[src/rtl/change_dispenser.sv]
// Coin payout engine: pays a cent amount greedily from five coin tubes, one solenoid pulse at a time,
// tracking tube inventory and reporting any unpaid remainder or ejector jam.
module change_dispenser #(
  parameter int AMT_W      = 9,
  parameter int CNT_W      = 8,
  parameter int INIT_COUNT = 20,
  parameter int TIMEOUT    = 255,
  parameter int GAP_CYCLES = 2
) (
  input  logic             clk,
  input  logic             reset,
  input  logic             start,
  input  logic [AMT_W-1:0] amount,
  input  logic             refill,
  input  logic             eject_ack,
  output logic [4:0]       eject,
  output logic             busy,
  output logic             done,
  output logic             fault,
  output logic [AMT_W-1:0] short,
  output logic [AMT_W-1:0] paid,
  output logic [4:0]       empty
);

  localparam int TMR_W = $clog2(TIMEOUT + 1);
  localparam int GAP_W = $clog2(GAP_CYCLES + 1);

  typedef enum logic [2:0] {IDLE, SELECT, EJECT, GAP, FINISH} state_t;

  function automatic logic [AMT_W-1:0] coinValue(input logic [2:0] idx);
    case (idx)
      3'd4:    coinValue = AMT_W'(100);
      3'd3:    coinValue = AMT_W'(50);
      3'd2:    coinValue = AMT_W'(25);
      3'd1:    coinValue = AMT_W'(10);
      default: coinValue = AMT_W'(5);
    endcase
  endfunction

  state_t             state, stateNext;
  logic [AMT_W-1:0]   rem, remNext;
  logic [2:0]         selIdx, selIdxNext;
  logic [TMR_W-1:0]   tmr, tmrNext;
  logic [GAP_W-1:0]   gapCnt, gapCntNext;
  logic [CNT_W-1:0]   cnt [5];
  logic [CNT_W-1:0]   cntNext [5];
  logic [4:0]         ejectNext, emptyNext;
  logic               busyNext, doneNext, faultNext;
  logic [AMT_W-1:0]   shortNext, paidNext;
  logic               found;
  logic [2:0]         pickIdx;

  always_comb begin
    stateNext  = state;
    remNext    = rem;
    selIdxNext = selIdx;
    tmrNext    = tmr;
    gapCntNext = gapCnt;
    cntNext    = cnt;
    ejectNext  = eject;
    busyNext   = busy;
    doneNext   = 1'b0;
    faultNext  = fault;
    shortNext  = short;
    paidNext   = paid;
    found      = 1'b0;
    pickIdx    = 3'd0;

    // Largest denomination that fits the remainder and is still stocked.
    for (int i = 4; i >= 0; i--) begin
      if (!found && coinValue(3'(i)) <= rem && cnt[i] != '0) begin
        found   = 1'b1;
        pickIdx = 3'(i);
      end
    end

    case (state)
      IDLE: begin
        if (refill) begin
          for (int i = 0; i < 5; i++) cntNext[i] = CNT_W'(INIT_COUNT);
        end
        if (start) begin
          remNext   = amount;
          paidNext  = '0;
          shortNext = '0;
          faultNext = 1'b0;
          busyNext  = 1'b1;
          stateNext = SELECT;
        end
      end
      SELECT: begin
        if (!found) begin
          doneNext  = 1'b1;
          shortNext = rem;
          stateNext = FINISH;
        end else begin
          ejectNext  = 5'b00001 << pickIdx;
          selIdxNext = pickIdx;
          tmrNext    = '0;
          stateNext  = EJECT;
        end
      end
      EJECT: begin
        if (eject_ack) begin
          ejectNext  = '0;
          if (cnt[selIdx] != '0) cntNext[selIdx] = cnt[selIdx] - CNT_W'(1);
          remNext    = rem - coinValue(selIdx);
          paidNext   = paid + coinValue(selIdx);
          gapCntNext = '0;
          stateNext  = GAP;
        end else if (tmr == TMR_W'(TIMEOUT - 1)) begin
          // Jammed: the coin never left, so inventory and remainder stay as they were.
          ejectNext = '0;
          faultNext = 1'b1;
          doneNext  = 1'b1;
          shortNext = rem;
          stateNext = FINISH;
        end else begin
          tmrNext = tmr + TMR_W'(1);
        end
      end
      GAP: begin
        if (gapCnt == GAP_W'(GAP_CYCLES - 1)) stateNext = SELECT;
        else gapCntNext = gapCnt + GAP_W'(1);
      end
      FINISH: begin
        busyNext  = 1'b0;
        stateNext = IDLE;
      end
      default: stateNext = IDLE;
    endcase

    for (int i = 0; i < 5; i++) emptyNext[i] = (cntNext[i] == '0);
  end

  always_ff @(posedge clk) begin
    if (reset) begin
      state  <= IDLE;
      tmr    <= '0;
      gapCnt <= '0;
      eject  <= '0;
      busy   <= 1'b0;
      done   <= 1'b0;
      fault  <= 1'b0;
      short  <= '0;
      paid   <= '0;
      empty  <= '0;
      for (int i = 0; i < 5; i++) cnt[i] <= CNT_W'(INIT_COUNT);
    end else begin
      state  <= stateNext;
      tmr    <= tmrNext;
      gapCnt <= gapCntNext;
      eject  <= ejectNext;
      busy   <= busyNext;
      done   <= doneNext;
      fault  <= faultNext;
      short  <= shortNext;
      paid   <= paidNext;
      empty  <= emptyNext;
      for (int i = 0; i < 5; i++) cnt[i] <= cntNext[i];
    end
  end

  // Working remainder and coin selection are only meaningful after a start loads them.
  always_ff @(posedge clk) begin
    rem    <= remNext;
    selIdx <= selIdxNext;
  end

endmodule

[config.mk]
export PLATFORM = asap7
export DESIGN_NAME = change_dispenser
export DESIGN_NICKNAME = d
export VERILOG_FILES = /design/src/rtl/change_dispenser.sv
export SDC_FILE = /design/constraint.sdc
export NUM_CORES = 1
export LEC_CHECK = 0
export BUFFER_PORTS_ARGS = -buffer_cell BUFx3_ASAP7_75t_R
export CELL_PAD_IN_SITES_DETAIL_PLACEMENT = 1
export CELL_PAD_IN_SITES_GLOBAL_PLACEMENT = 2
export CORE_ASPECT_RATIO = 0.8
export CORE_MARGIN = 2
export CORE_UTILIZATION = 41
export CORNER = BC
export CTS_BUF_LIST = BUFx8_ASAP7_75t_R
export CTS_CLUSTER_SIZE = 24
export DETAILED_ROUTE_END_ITERATION = 12
export PLACE_DENSITY_LB_ADDON = 0.1
export SYNTH_ARGS = -nofsm -noshare
export SYNTH_HDL_FRONTEND = slang
export SYNTH_SLANG_ARGS = --single-unit
[constraint.sdc]
# times in ps, capacitances in fF
create_clock -name clk -period 370 [get_ports clk]
set_input_delay 55.5 -clock clk [delete_from_list [all_inputs] [get_ports clk]]
set_output_delay 55.5 -clock clk [all_outputs]
set_load 5 [all_outputs]
Yosys cells after proc, flatten, opt, wreduce, memory -nomap -nowiden
Cells that the tools add are included.
Word-level totals
  ROM bits: 0
  output and inout port bits: 31
  memories: 0
  bits in writable memories: 0
  bits in registers: 96
  bits in latches: 0
  word-level logic and storage cells: 151
  input bits: 14
Operators by class
  reduce and logical (&&, ||, !) cells: 40
  div/mod/pow operators: 0
  bitwise operators: 1
  shifts and indexed selects: 1
  order comparisons: 7
  muxes and demuxes: 60
  equality and inequality tests: 20
  $mul: 0
  add/sub/neg operators: 5
Operators by type and width (number)
  $mux 40: 3
  $mux 9: 9
  $pmux 40 s2: 1
  $mux 8: 6
  $reduce_bool 8->1: 6
  $bwmux 40: 1
  $logic_not 8->1: 5
  $pmux 9 s2: 2
  $mux 3: 10
  $pmux 7 s4: 1
  $pmux 9 s3: 1
  $bmux 8 s3: 1
  $demux 8 s3: 1
  $ne 2x2->1 const B: 9
  $pmux 8 s2: 1
  $mux 5: 3
  $eq 3x2->1 const B: 4
  $mux 1: 12
  $pmux 3 s4: 1
  $reduce_and 3->1: 4
  $logic_and 1x1->1: 10
  $pmux 5 s2: 1
  $add 9x9->9: 1
  $le 3x9->1 const A: 1
  27 further kinds: 40

Depth between registers and ports, before layout
Gate-level depths: netlist (run 1).
  depth in word-level cells: 22
  depth in mapped cells: 15
  mapped depth without buffers: 14

Worst setup path before layout (run 1)
Ideal clock, no wire load.
  path kind: register -> register
  start: register selIdx[0]
  end: register paid[8]
  library setup time: 15.1 ps
  data arrival time: 339.1 ps
  required time: 354.9 ps
  path slack: 15.8 ps
  buffers on the path: 0
  period minus slack after synthesis: 354.2 ps
  cell stages (with the launch flop): 15
  cell sequence: DFFHQNx1 -> AND2x2 -> NAND2x2 -> INVx2 -> OR3x1 -> OA21x2 -> OA33x2 -> MAJx2 -> MAJx2 -> FAx1 -> FAx1 -> NOR2x1 -> NAND2x1 -> AO221x1 -> INVx1
Between the ends
  cells in the longest elaborated chain, start to end: 7
  elaborated cells on any way between the ends: 10
  classes of those cells: add/sub: 1; eq/ne: 4; mux: 5
RTL lines
  from (decl): line 42  | logic [2:0] selIdx, selIdxNext;
  from (signal assigned): line 167  | selIdx <= selIdxNext;
  $eq 3x1->1 (tied with other cells): line 31  | case (idx)
  $pmux 7 s4 *: line 31
  $mux 9 *: line 104  | if (eject_ack) begin
  $mux 9 *: line 77  | case (state)
  $add 9x9->9 *: line 108  | paidNext = paid + coinValue(selIdx);
  $mux 9 *: line 104
  $pmux 9 s2 *: line 77
  to (signal assigned): line 158  | paid <= paidNext;
  to (decl): line 21  | output logic [AMT_W-1:0] paid,
Mark *: on every way between the ends. The rest lies on a longest branch, timed or not. The select of a mux whose other input is x is not followed.
A chain may end at the register's enable or synchronous reset.

Final worst setup path (run 1)
  start: register selIdx[1]
  end: register empty[2]
Between the ends
  cells in the longest elaborated chain, start to end: 10
  elaborated cells on any way between the ends: 16
  classes of those cells: add/sub: 1; order compare: 2; mux: 9; bitwise: 1; reduce/logical: 3
RTL lines
  $not 3->4 (not written as such) *: line 106  | if (cnt[selIdx] != '0) cntNext[selIdx] = cnt[selIdx] - CNT_W'(1);
  $bmux 8 s3 (tied with other cells): line 106
  $mux 8 (not written as such) / $logic_and 1x1->1 (equally long branches): line 106
  $mux 8 (not written as such): line 106
  $sub 8x1->8 / $demux 8 s3 (equally long branches): line 106
  $bwmux 40: line 106
  $mux 40 *: line 106
  $mux 40 *: line 104
  $pmux 40 s2 *: line 77
  $logic_not 8->1 *: line 133  | for (int i = 0; i < 5; i++) emptyNext[i] = (cntNext[i] == '0);
  to (signal assigned): line 159  | empty <= emptyNext;
  to (decl): line 22  | output logic [4:0] empty
Marked as above.

==> results.py, run 1 <==
metrics = {
    "timing": {
        "relSlewSlack_pct": 56.76,
        "final_min_period_over_clock_period_pct": 91.48,
        "setup_violations": 0,
        "rsz0062_at_grt": "no",
        "final_max_slew_viol_count": 0,
        "max_freq_ghz": 2.954,
        "skew_ps": 3.787,
        "fin_tns_setup_ps": 0,
        "fin_crit_ps": 338.5,
        "hold_viol_final": 0,
        "worst_pin_slew_ps": 138.4,
    },
    "cells_and_area": {
        "final_area_um2": 89.27,
        "antenna_cells": 0,
        "seq_area_um2": 27.99,
        "area_growth_pct": 9.125,
        "final_nets": 691,
        "final_cell_mix": "96 x DFFHQNx1, 62 x AND2x2, 59 x INVx1",
        "multi_input_area_um2": 47.90,
        "fillerInstances": 1233,
        "layout_commonest_cell": "DFFHQNx1",
        "drive_above_1_share_pct": 35.85,
    },
    "drt": {
        "drc_errors": 0,
        "wl_m2_um": 901,
        "drt-total-wl_um": 2078,
        "drt_first_pass_iters": 4,
        "via_per_inst": 7.906,
        "wl_per_cell_um": 2.709,
        "dr_wl_m3_um": 932,
        "dr_wl_m4_um": 188,
        "drtIter0Drc": 153,
        "ant_nets": 0,
        "vias": 6064,
    },
    "clock_tree": {
        "postCtsSetupBuffers": 0,
        "cts_tree": "built",
        "htreeDepth": 3,
        "clock-sinks": 96,
        "clkLatencyLatePin_ps": 44,
        "clk_path_buf_depth": 2,
        "cts_made_buffers": 9,
        "post_cts_resized": 0,
        "clockRootBuffer": "BUFx8",
        "cts.clk_slew.worst_paths_ps": 17,
        "cts_hold_buf": 0,
    },
    "setup_path": {
        "endpoint": "empty[2]",
        "r2r_start": "selIdx[1]",
        "cp_max_fo": 14,
        "max_stage_delay_ps": 40,
        "r2r_end": "empty[2]",
        "required_ps": 406,
        "crit_cells": 11,
        "ff2ff_path_depth": 11,
        "cp-end-kind": "flip-flop",
        "worstSetupPathType": "flip-flop to flip-flop",
        "cp-start-kind": "flip-flop",
        "cp_slowest_cell": "DFFHQNx1",
        "rrSetupSlack_ps": 32,
        "crit_start": "selIdx[1]",
        "arrival_ps": 374,
        "crit_family": "simple AND/OR/NAND/NOR gates",
        "cp_common_cell": "OA211x2",
        "cp_cell_sequence": "BUFx3, INVx2, NAND2x1, OA211x2, AND4x2, NAND3x2, OR2x6, NAND2x2, OR2x2, OA211x2, AND5x2",
        "path_buf_inv": 2,
    },
    "floorplan": {
        "num_io_pins": 45,
        "core_um2": 195.2,
        "placementRows": 46,
        "initial_utilization_pct": 41.92,
        "die-area_um2": 329.2,
        "die-height_um": 16.63,
        "die_width_um": 19.79,
    },
    "min_path": {
        "hold_path_class": "input port to flip-flop",
        "hold_path.startpoint": "amount[4]",
    },
    "power_and_ir_drop": {
        "switching_power_w": 0.0005844,
        "seqPwrFrac_pct": 33.0,
        "combPwrFrac_pct": 47.0,
        "p_int_w": 0.0008276,
        "clock_power_share_pct": 20.0,
        "sw_frac_of_total_pct": 41.39,
        "p_per_area_mw_per_mm2": 15820,
        "vdd.ir_drop.worst_mv": 4.051,
        "power.leakage_nw": 58.55,
    },
    "yosys": {
        "synth_warnings": 1,
        "avgSynthCellArea_um2": 0.1282,
        "ys_seq_elements": 96,
        "yosysSeqAreaShare_pct": 34.22,
        "synth_flop_cell": "DFFHQNx1",
        "synthDominantCellAreaShare_pct": 34.22,
        "syn-num-nets": 659,
        "async_flop_share_pct": 0,
        "synth_area_um2": 81.81,
        "synthCells": 638,
        "ys_types": 48,
        "synthTopCellsByArea": "DFFHQNx1 34%, AND2x2 6.6%, NOR2x1 4.1%, AO21x1 3.8%, OR3x1 3.8%",
        "synth_top_cell_by_area": "DFFHQNx1",
    },
    "placement": {
        "hpwlAfterDp_um": 1563,
        "placed_area_um2": 86.62,
        "io_buffers": 44,
        "gp_congestion": 0.5870,
    },
    "run": {
        "max-cap-violations": 0,
    },
    "grt": {
        "grt_pass1_wl_um": 3177,
        "gr-usage-all-layers_pct": 7.589,
        "overflow": 0,
        "grt_pass1_vias": 5649,
        "grt_max_degree": 39,
    },
    "run_status": {
        "status": "completed",
    },
}
==> area by class of cell <==
cell class              instances  share of cell area, %
clock buffers                   9                  1.764
clock inverters                 7                  1.209
inverters                      64                  3.364
multi-input cells             442                  53.65
flip-flops and latches         96                  31.36
well taps                      92                  3.005
repair buffers                 57                  5.651
==> worst min path at each step <==
stage                     endpoint  slack (ps)  cells after the start
after floorplan             rem[0]          43                      1
after global placement      tmr[5]          46                      2
after detailed placement  state[0]          46                      1
after CTS                   rem[0]          23                      3
after global routing        rem[4]          22                      3
final                       rem[4]          24                      3
==> cell families (layout without fill, tap and decap cells) <==
group	count (synthesis)	count (layout)	share of synthesized area [%]
AOI/OAI and AO/OA	159	159	23.67
xor gates and xnor gates	12	12	2.353
buffers and inverters	100	137	7.236
adders and majority gates	11	11	2.388
and+or+nand+nor	260	260	30.14
DFF	96	96	34.22
==> metrics by stage <==
step                std cells  power [W]  setup slack, ps  hold WS, ps  utilization [%]
finish                    767   0.001412            31.51        24.19            45.74
global route              767   0.001454            24.69        22.22            45.74
CTS                       767   0.001417            35.49        22.52            45.74
detailed placement        751   0.001140            33.08        46.07            44.38
global placement          751   0.001139            35.83        45.54            44.38
floorplan                 638   0.001061            15.79        43.14                -
==> cell usage after synthesis, types with 4 or more instances <==
master / count
AO32x1: 4
XNOR2x2: 9
AO221x1: 7
MAJx2: 4
OA22x2: 17
FAx1: 7
AO21x1: 36
AND2x2: 62
AND4x1: 18
OA33x2: 4
AND5x1: 8
DFFHQNx1: 96
BUFx2: 28
OR2x2: 10
NAND2x2: 7
OR3x1: 36
OAI22x1: 19
OAI21x1: 13
OA21x2: 22
INVx1: 59
AND3x1: 32
BUFx3: 5
OR4x1: 7
AOI21x1: 8
NOR2x1: 38
AOI22x1: 5
NAND2x1: 34
OA211x2: 14
==> worst register-to-register path, stage delays in order, from the launching register on <==
cell      delay, ps
DFFHQNx1         40
BUFx3            25
INVx2            27
NAND2x1          28
OA211x2          31
AND4x2           36
NAND3x2          16
OR2x6            29
NAND2x2          27
OR2x2            20
OA211x2          22
AND5x2           28
==> power by group through the flow <==
stage / combinational (W) / sequential, W / clock (W)
after detailed placement: 0.000660 / 0.000479 / 0
after global placement: 0.000659 / 0.000479 / 0
after global routing: 0.000687 / 0.000468 / 0.000300
after floorplan: 0.000596 / 0.000465 / 0
final: 0.000664 / 0.000466 / 0.000282
after CTS: 0.000663 / 0.000466 / 0.000288
==> sequential cells by signal, summed over array words and instances, names as in the netlist, 2 cells and up <==
signal and count:
tmr 8, short 9, state 3, rem 9, paid 9, eject 5
selIdx 3, empty 5, gapCnt 2, cnt 40
==> metal layers <==
| metal | global-route usage (%) | part of all wire [%] | up-vias |
|---|---|---|---|
| M1 | - | - | 2291 |
| M4 | 2.900 | 9.0 | 48 |
| M7 | 0 | 0 | - |
| M3 | 13.93 | 45 | 305 |
| M6 | 0 | 0 | 0 |
| M5 | 1.962 | 2.7 | 0 |
| M2 | 18.26 | 43 | 3420 |
No activity file was read; power rests on OpenSTA's default activity.
==> inputs of run 2 (changes only) <==
--- a/config.mk
+++ b/config.mk
@@ -10,7 +10,7 @@
 export CELL_PAD_IN_SITES_GLOBAL_PLACEMENT = 2
 export CORE_ASPECT_RATIO = 0.8
 export CORE_MARGIN = 2
-export CORE_UTILIZATION = 41
+export CORE_UTILIZATION = 45
 export CORNER = BC
 export CTS_BUF_LIST = BUFx8_ASAP7_75t_R
 export CTS_CLUSTER_SIZE = 24
==> constraint.sdc (replaced) <==
# times in ps, capacitances in fF
create_clock -name clk -period 400 [get_ports clk]
set_input_delay 60 -clock clk [delete_from_list [all_inputs] [get_ports clk]]
set_output_delay 60 -clock clk [all_outputs]
set_load 5 [all_outputs]
==> results.py, run 2 (synthesis results as in run 1) <==
metrics = {
    "run_status": {
        "status": "completed",
    },
    "setup_path": {
        "max_stage_delay_ps": 51,
        "required_ps": 441,
        "worstSetupPathType": "flip-flop to flip-flop",
        "arrival_ps": 400,
        "r2r_end": "paid[8]",
        "r2r_start": "selIdx[0]",
        "cp_slowest_cell": "DFFHQNx1",
        "ff2ff_path_depth": 14,
        "cp-start-kind": "flip-flop",
        "cp-end-kind": "flip-flop",
        "crit_family": "simple AND/OR/NAND/NOR gates",
        "rrSetupSlack_ps": 41,
        "crit_start": "selIdx[0]",
        "cp_max_fo": 10,
        "cp_cell_sequence": "AND2x2, NAND2x2, INVx2, OR3x1, OA21x2, OA33x2, MAJx2, MAJx2, FAx1, FAx1, NOR2x1, OA21x2, AO221x1, INVx1",
        "path_buf_inv": 2,
    },
    "timing": {
        "final_max_slew_viol_count": 0,
        "setup_violations": 0,
        "holdWs_ps": 27.05,
        "fin_crit_ps": 359.0,
        "worst_pin_slew_ps": 130.8,
        "final_min_period_over_clock_period_pct": 89.75,
        "rsz0062_at_grt": "no",
        "skew_ps": 4.268,
        "hold_viol_final": 0,
        "relSlewSlack_pct": 59.14,
        "max_freq_ghz": 2.786,
        "fin_tns_setup_ps": 0,
    },
    "drt": {
        "vias": 6055,
        "via_per_inst": 7.999,
        "wl_per_cell_um": 2.692,
        "drtIter0Drc": 167,
        "drt_first_pass_iters": 4,
        "ant_nets": 0,
        "drt-total-wl_um": 2038,
        "drc_errors": 0,
    },
    "cells_and_area": {
        "antenna_cells": 0,
        "seq_area_um2": 27.99,
        "fillerInstances": 1167,
        "stdcell_count": 757,
        "final_nets": 685,
        "final_area_um2": 88.52,
        "area_growth_pct": 8.199,
        "largest-register": "cnt",
        "layout_commonest_cell": "DFFHQNx1",
        "multi_input_area_um2": 47.90,
        "drive_above_1_share_pct": 35.28,
        "final_cell_mix": "96 x DFFHQNx1, 62 x AND2x2, 59 x INVx1",
        "fin_util_pct": 49.63,
        "largest_reg_flops": 40,
    },
    "floorplan": {
        "num_io_pins": 45,
        "initial_utilization_pct": 45.87,
        "die-area_um2": 306.3,
        "placementRows": 44,
        "core_um2": 178.3,
        "die_width_um": 19.07,
        "die-height_um": 16.06,
    },
    "clock_tree": {
        "clockRootBuffer": "BUFx8",
        "cts_hold_buf": 0,
        "postCtsSetupBuffers": 0,
        "post_cts_resized": 0,
        "clkLatencyLatePin_ps": 45,
        "clk_path_buf_depth": 2,
        "cts_tree": "built",
        "htreeDepth": 3,
        "cts_made_buffers": 9,
        "clock-sinks": 96,
        "cts.clk_slew.worst_paths_ps": 18,
    },
    "placement": {
        "hpwlAfterDp_um": 1521,
        "io_buffers": 44,
        "gp_congestion": 0.6000,
        "placed_area_um2": 85.92,
        "place_inst": 741,
    },
    "grt": {
        "grt_pass1_vias": 5739,
        "gr-usage-all-layers_pct": 8.005,
        "overflow": 0,
        "grt_pass1_wl_um": 3162,
        "grt_max_degree": 39,
    },
    "power_and_ir_drop": {
        "p_per_area_mw_per_mm2": 14830,
        "vdd.ir_drop.worst_mv": 3.667,
        "power.leakage_nw": 58.12,
    },
    "min_path": {
        "whs_path_depth": 3,
        "hold_path_class": "input port to flip-flop",
        "hold_path.startpoint": "amount[2]",
        "hold_end": "rem[2]",
    },
    "run": {
        "max-cap-violations": 0,
    },
}
run 2: how the worst max path moves through the flow:
stage | cells after the start | endpoint
finish | 14 | paid[8]
global route | 14 | paid[8]
CTS | 14 | paid[8]
detailed placement | 14 | paid[8]
global placement | 14 | paid[8]
floorplan | 14 | paid[8]
run 2: worst reg2reg max path, stage by stage (launching register included):
cell and delay, ps:
DFFHQNx1 51, AND2x2 29, NAND2x2 20, INVx2 20, OR3x1 33, OA21x2 21
OA33x2 30, MAJx2 22, MAJx2 21, FAx1 20, FAx1 30, NOR2x1 17
OA21x2 18, AO221x1 18, INVx1 6
run 2: per-stage QoR:
| stage | total power (W) | setup slack [ps] |
|---|---|---|
| 2_1_floorplan | 0.0009815 | 45.79 |
| 3_3_place_gp | 0.001044 | 47.01 |
| 3_5_place_dp | 0.001046 | 41.78 |
| 5_1_grt | 0.001348 | 32.16 |
| 4_1_cts | 0.001313 | 43.08 |
| 6_report | 0.001313 | 41.00 |
run 2: layer usage:
metal	track usage, %	wire length, µm
M2	19.47	885
M3	15.00	924
M4	2.796	181
M5	1.639	46
M6	0	0
M7	0	0
run 2: where the power goes:
part / internal, W / switching [W] / total, W
Clock: 0.000133 / 0.000140 / 0.000273
Combinational: 0.000248 / 0.000361 / 0.000609
Sequential: 0.000396 / 0.0000341 / 0.000430
Total: 0.000777 / 0.000536 / 0.00131
run 2: final cells by class:
| class | count | share of cell area (%) |
|---|---|---|
| Sequential cell | 96 | 31.63 |
| Timing Repair Buffer | 51 | 5.040 |
| Clock inverter | 5 | 0.7577 |
| Clock buffer | 11 | 2.174 |
| Tap cell | 88 | 2.899 |
| Inverter | 64 | 3.393 |
| Multi-Input combinational cell | 442 | 54.11 |
==> inputs of run 3 (changes only) <==
--- a/config.mk
+++ b/config.mk
@@ -8,7 +8,6 @@
 export BUFFER_PORTS_ARGS = -buffer_cell BUFx3_ASAP7_75t_R
 export CELL_PAD_IN_SITES_DETAIL_PLACEMENT = 1
 export CELL_PAD_IN_SITES_GLOBAL_PLACEMENT = 2
-export CORE_ASPECT_RATIO = 0.8
 export CORE_MARGIN = 2
 export CORE_UTILIZATION = 45
 export CORNER = BC
==> results.py, run 3 (synthesis results as in run 1) <==
metrics = {
    "grt": {
        "grt_pass1_wl_um": 3101,
        "grt_pass1_vias": 5671,
        "use_m4_pct": 1.864,
        "gr-usage-all-layers_pct": 7.993,
        "m3_usage_pct": 17.02,
        "grt_max_degree": 39,
        "overflow": 0,
        "use_m2_pct": 17.74,
        "grt_busiest_layer": "M2",
    },
    "clock_tree": {
        "postCtsSetupBuffers": 0,
        "cts_made_buffers": 9,
        "cts_hold_buf": 0,
        "cts.clk_slew.worst_paths_ps": 15,
        "clock-sinks": 96,
        "cts_tree": "built",
        "clk_path_buf_depth": 2,
        "htreeDepth": 3,
        "post_cts_resized": 0,
        "clockRootBuffer": "BUFx8",
        "clkLatencyLatePin_ps": 43,
    },
    "min_path": {
        "hold_path_class": "input port to flip-flop",
    },
    "placement": {
        "hpwlAfterDp_um": 1518,
        "io_buffers": 44,
        "place_inst": 754,
        "gp_congestion": 0.5965,
    },
    "cells_and_area": {
        "antenna_cells": 0,
        "fillerInstances": 1216,
        "stdcell_count": 770,
        "largest_reg_flops": 40,
        "drive_above_1_share_pct": 35.57,
        "final_cell_mix": "96 x DFFHQNx1, 62 x AND2x2, 59 x INVx1",
        "seq_area_um2": 27.99,
        "multi_input_area_um2": 47.90,
        "layout_commonest_cell": "DFFHQNx1",
        "largest-register": "cnt",
        "final_nets": 688,
        "area_growth_pct": 8.644,
    },
    "setup_path": {
        "path_buf_inv": 2,
        "max_stage_delay_ps": 52,
        "cp-end-kind": "flip-flop",
        "cp_slowest_cell": "DFFHQNx1",
        "arrival_ps": 405,
        "cp-start-kind": "flip-flop",
        "cp_cell_sequence": "AND2x2, NAND2x2, INVx2, OR3x1, OA21x2, OA33x2, MAJx2, MAJx2, FAx1, FAx1, NOR2x1, OA21x2, AO221x1, INVx1",
        "worstSetupPathType": "flip-flop to flip-flop",
        "required_ps": 441,
        "crit_family": "simple AND/OR/NAND/NOR gates",
        "cp_max_fo": 10,
    },
    "run": {
        "max-cap-violations": 0,
    },
    "drt": {
        "drtIter0Drc": 143,
        "via_per_inst": 7.732,
        "drt-total-wl_um": 2006,
        "dr_wl_m3_um": 1024,
        "ant_nets": 0,
        "drc_errors": 0,
        "wl_per_cell_um": 2.605,
        "vias": 5954,
        "wl_m2_um": 814,
        "drt_first_pass_iters": 4,
        "dr_wl_m4_um": 116,
    },
    "timing": {
        "relSlewSlack_pct": 66.52,
        "rsz0062_at_grt": "no",
        "fin_tns_setup_ps": 0,
        "skew_ps": 3.304,
        "fin_crit_ps": 363.5,
        "setup_violations": 0,
        "final_max_slew_viol_count": 0,
        "max_freq_ghz": 2.751,
        "final_min_period_over_clock_period_pct": 90.89,
        "hold_viol_final": 0,
        "worst_pin_slew_ps": 107.1,
    },
    "floorplan": {
        "die-area_um2": 305.7,
        "die-height_um": 17.48,
        "die_width_um": 17.48,
        "num_io_pins": 45,
        "initial_utilization_pct": 46.17,
        "placementRows": 49,
        "core_um2": 177.2,
    },
    "power_and_ir_drop": {
        "power.leakage_nw": 58.38,
        "p_per_area_mw_per_mm2": 14800,
        "vdd.ir_drop.worst_mv": 4.479,
    },
    "run_status": {
        "status": "completed",
    },
}
-- run 3: per-stage QoR --
| stage | instance area [µm²] | hold slack (ps) | total power, W | util [%] | setup slack, ps |
|---|---|---|---|---|---|
| after floorplan | 81.81 | 43.14 | 0.0009815 | - | 45.79 |
| after global placement | 86.47 | 45.55 | 0.001045 | 48.81 | 43.53 |
| after detailed placement | 86.47 | 46.12 | 0.001049 | 48.81 | 36.57 |
| after CTS | 88.88 | 28.40 | 0.001317 | 50.16 | 39.41 |
| after global routing | 88.88 | 29.28 | 0.001352 | 50.16 | 25.13 |
| final | 88.88 | 29.26 | 0.001315 | 50.16 | 36.46 |
-- run 3: area by class of cell --
cell class                      count  share of cell area (%)
Multi-Input combinational cell    442                   53.89
Sequential cell                    96                   31.50
Timing Repair Buffer               54                   5.315
Inverter                           64                   3.379
Tap cell                           98                   3.215
Clock buffer                       11                   2.165
Clock inverter                      5                  0.5413
-- run 3: worst paths after layout --
kind	from	endpoint	slack [ps]	cells past startpoint
worst max register to register	selIdx[0]	paid[8]	36	14
worst max-delay path	selIdx[0]	paid[8]	36	14
worst min register to register	tmr[5]	tmr[5]	46	2
worst min-delay path	amount[0]	rem[0]	29	3
-- run 3: worst min-delay path, stage by stage --
cell and delay, ps:
BUFx3 10, OAI21x1 8, AOI22x1 6
-- run 3: report_power, final --
group / internal [W] / total, W / switching [W]
combinational: 0.000251 / 0.000607 / 0.000356
sequential: 0.000396 / 0.000434 / 0.0000376
clock: 0.000133 / 0.000275 / 0.000141
total: 0.000780 / 0.00132 / 0.000535
-- run 3: per-layer routing --
metal	up-vias	share of wire (%)
M7	-	0
M6	0	0
M5	0	2.5
M4	39	5.8
M3	241	51
M2	3389	41
M1	2285	-
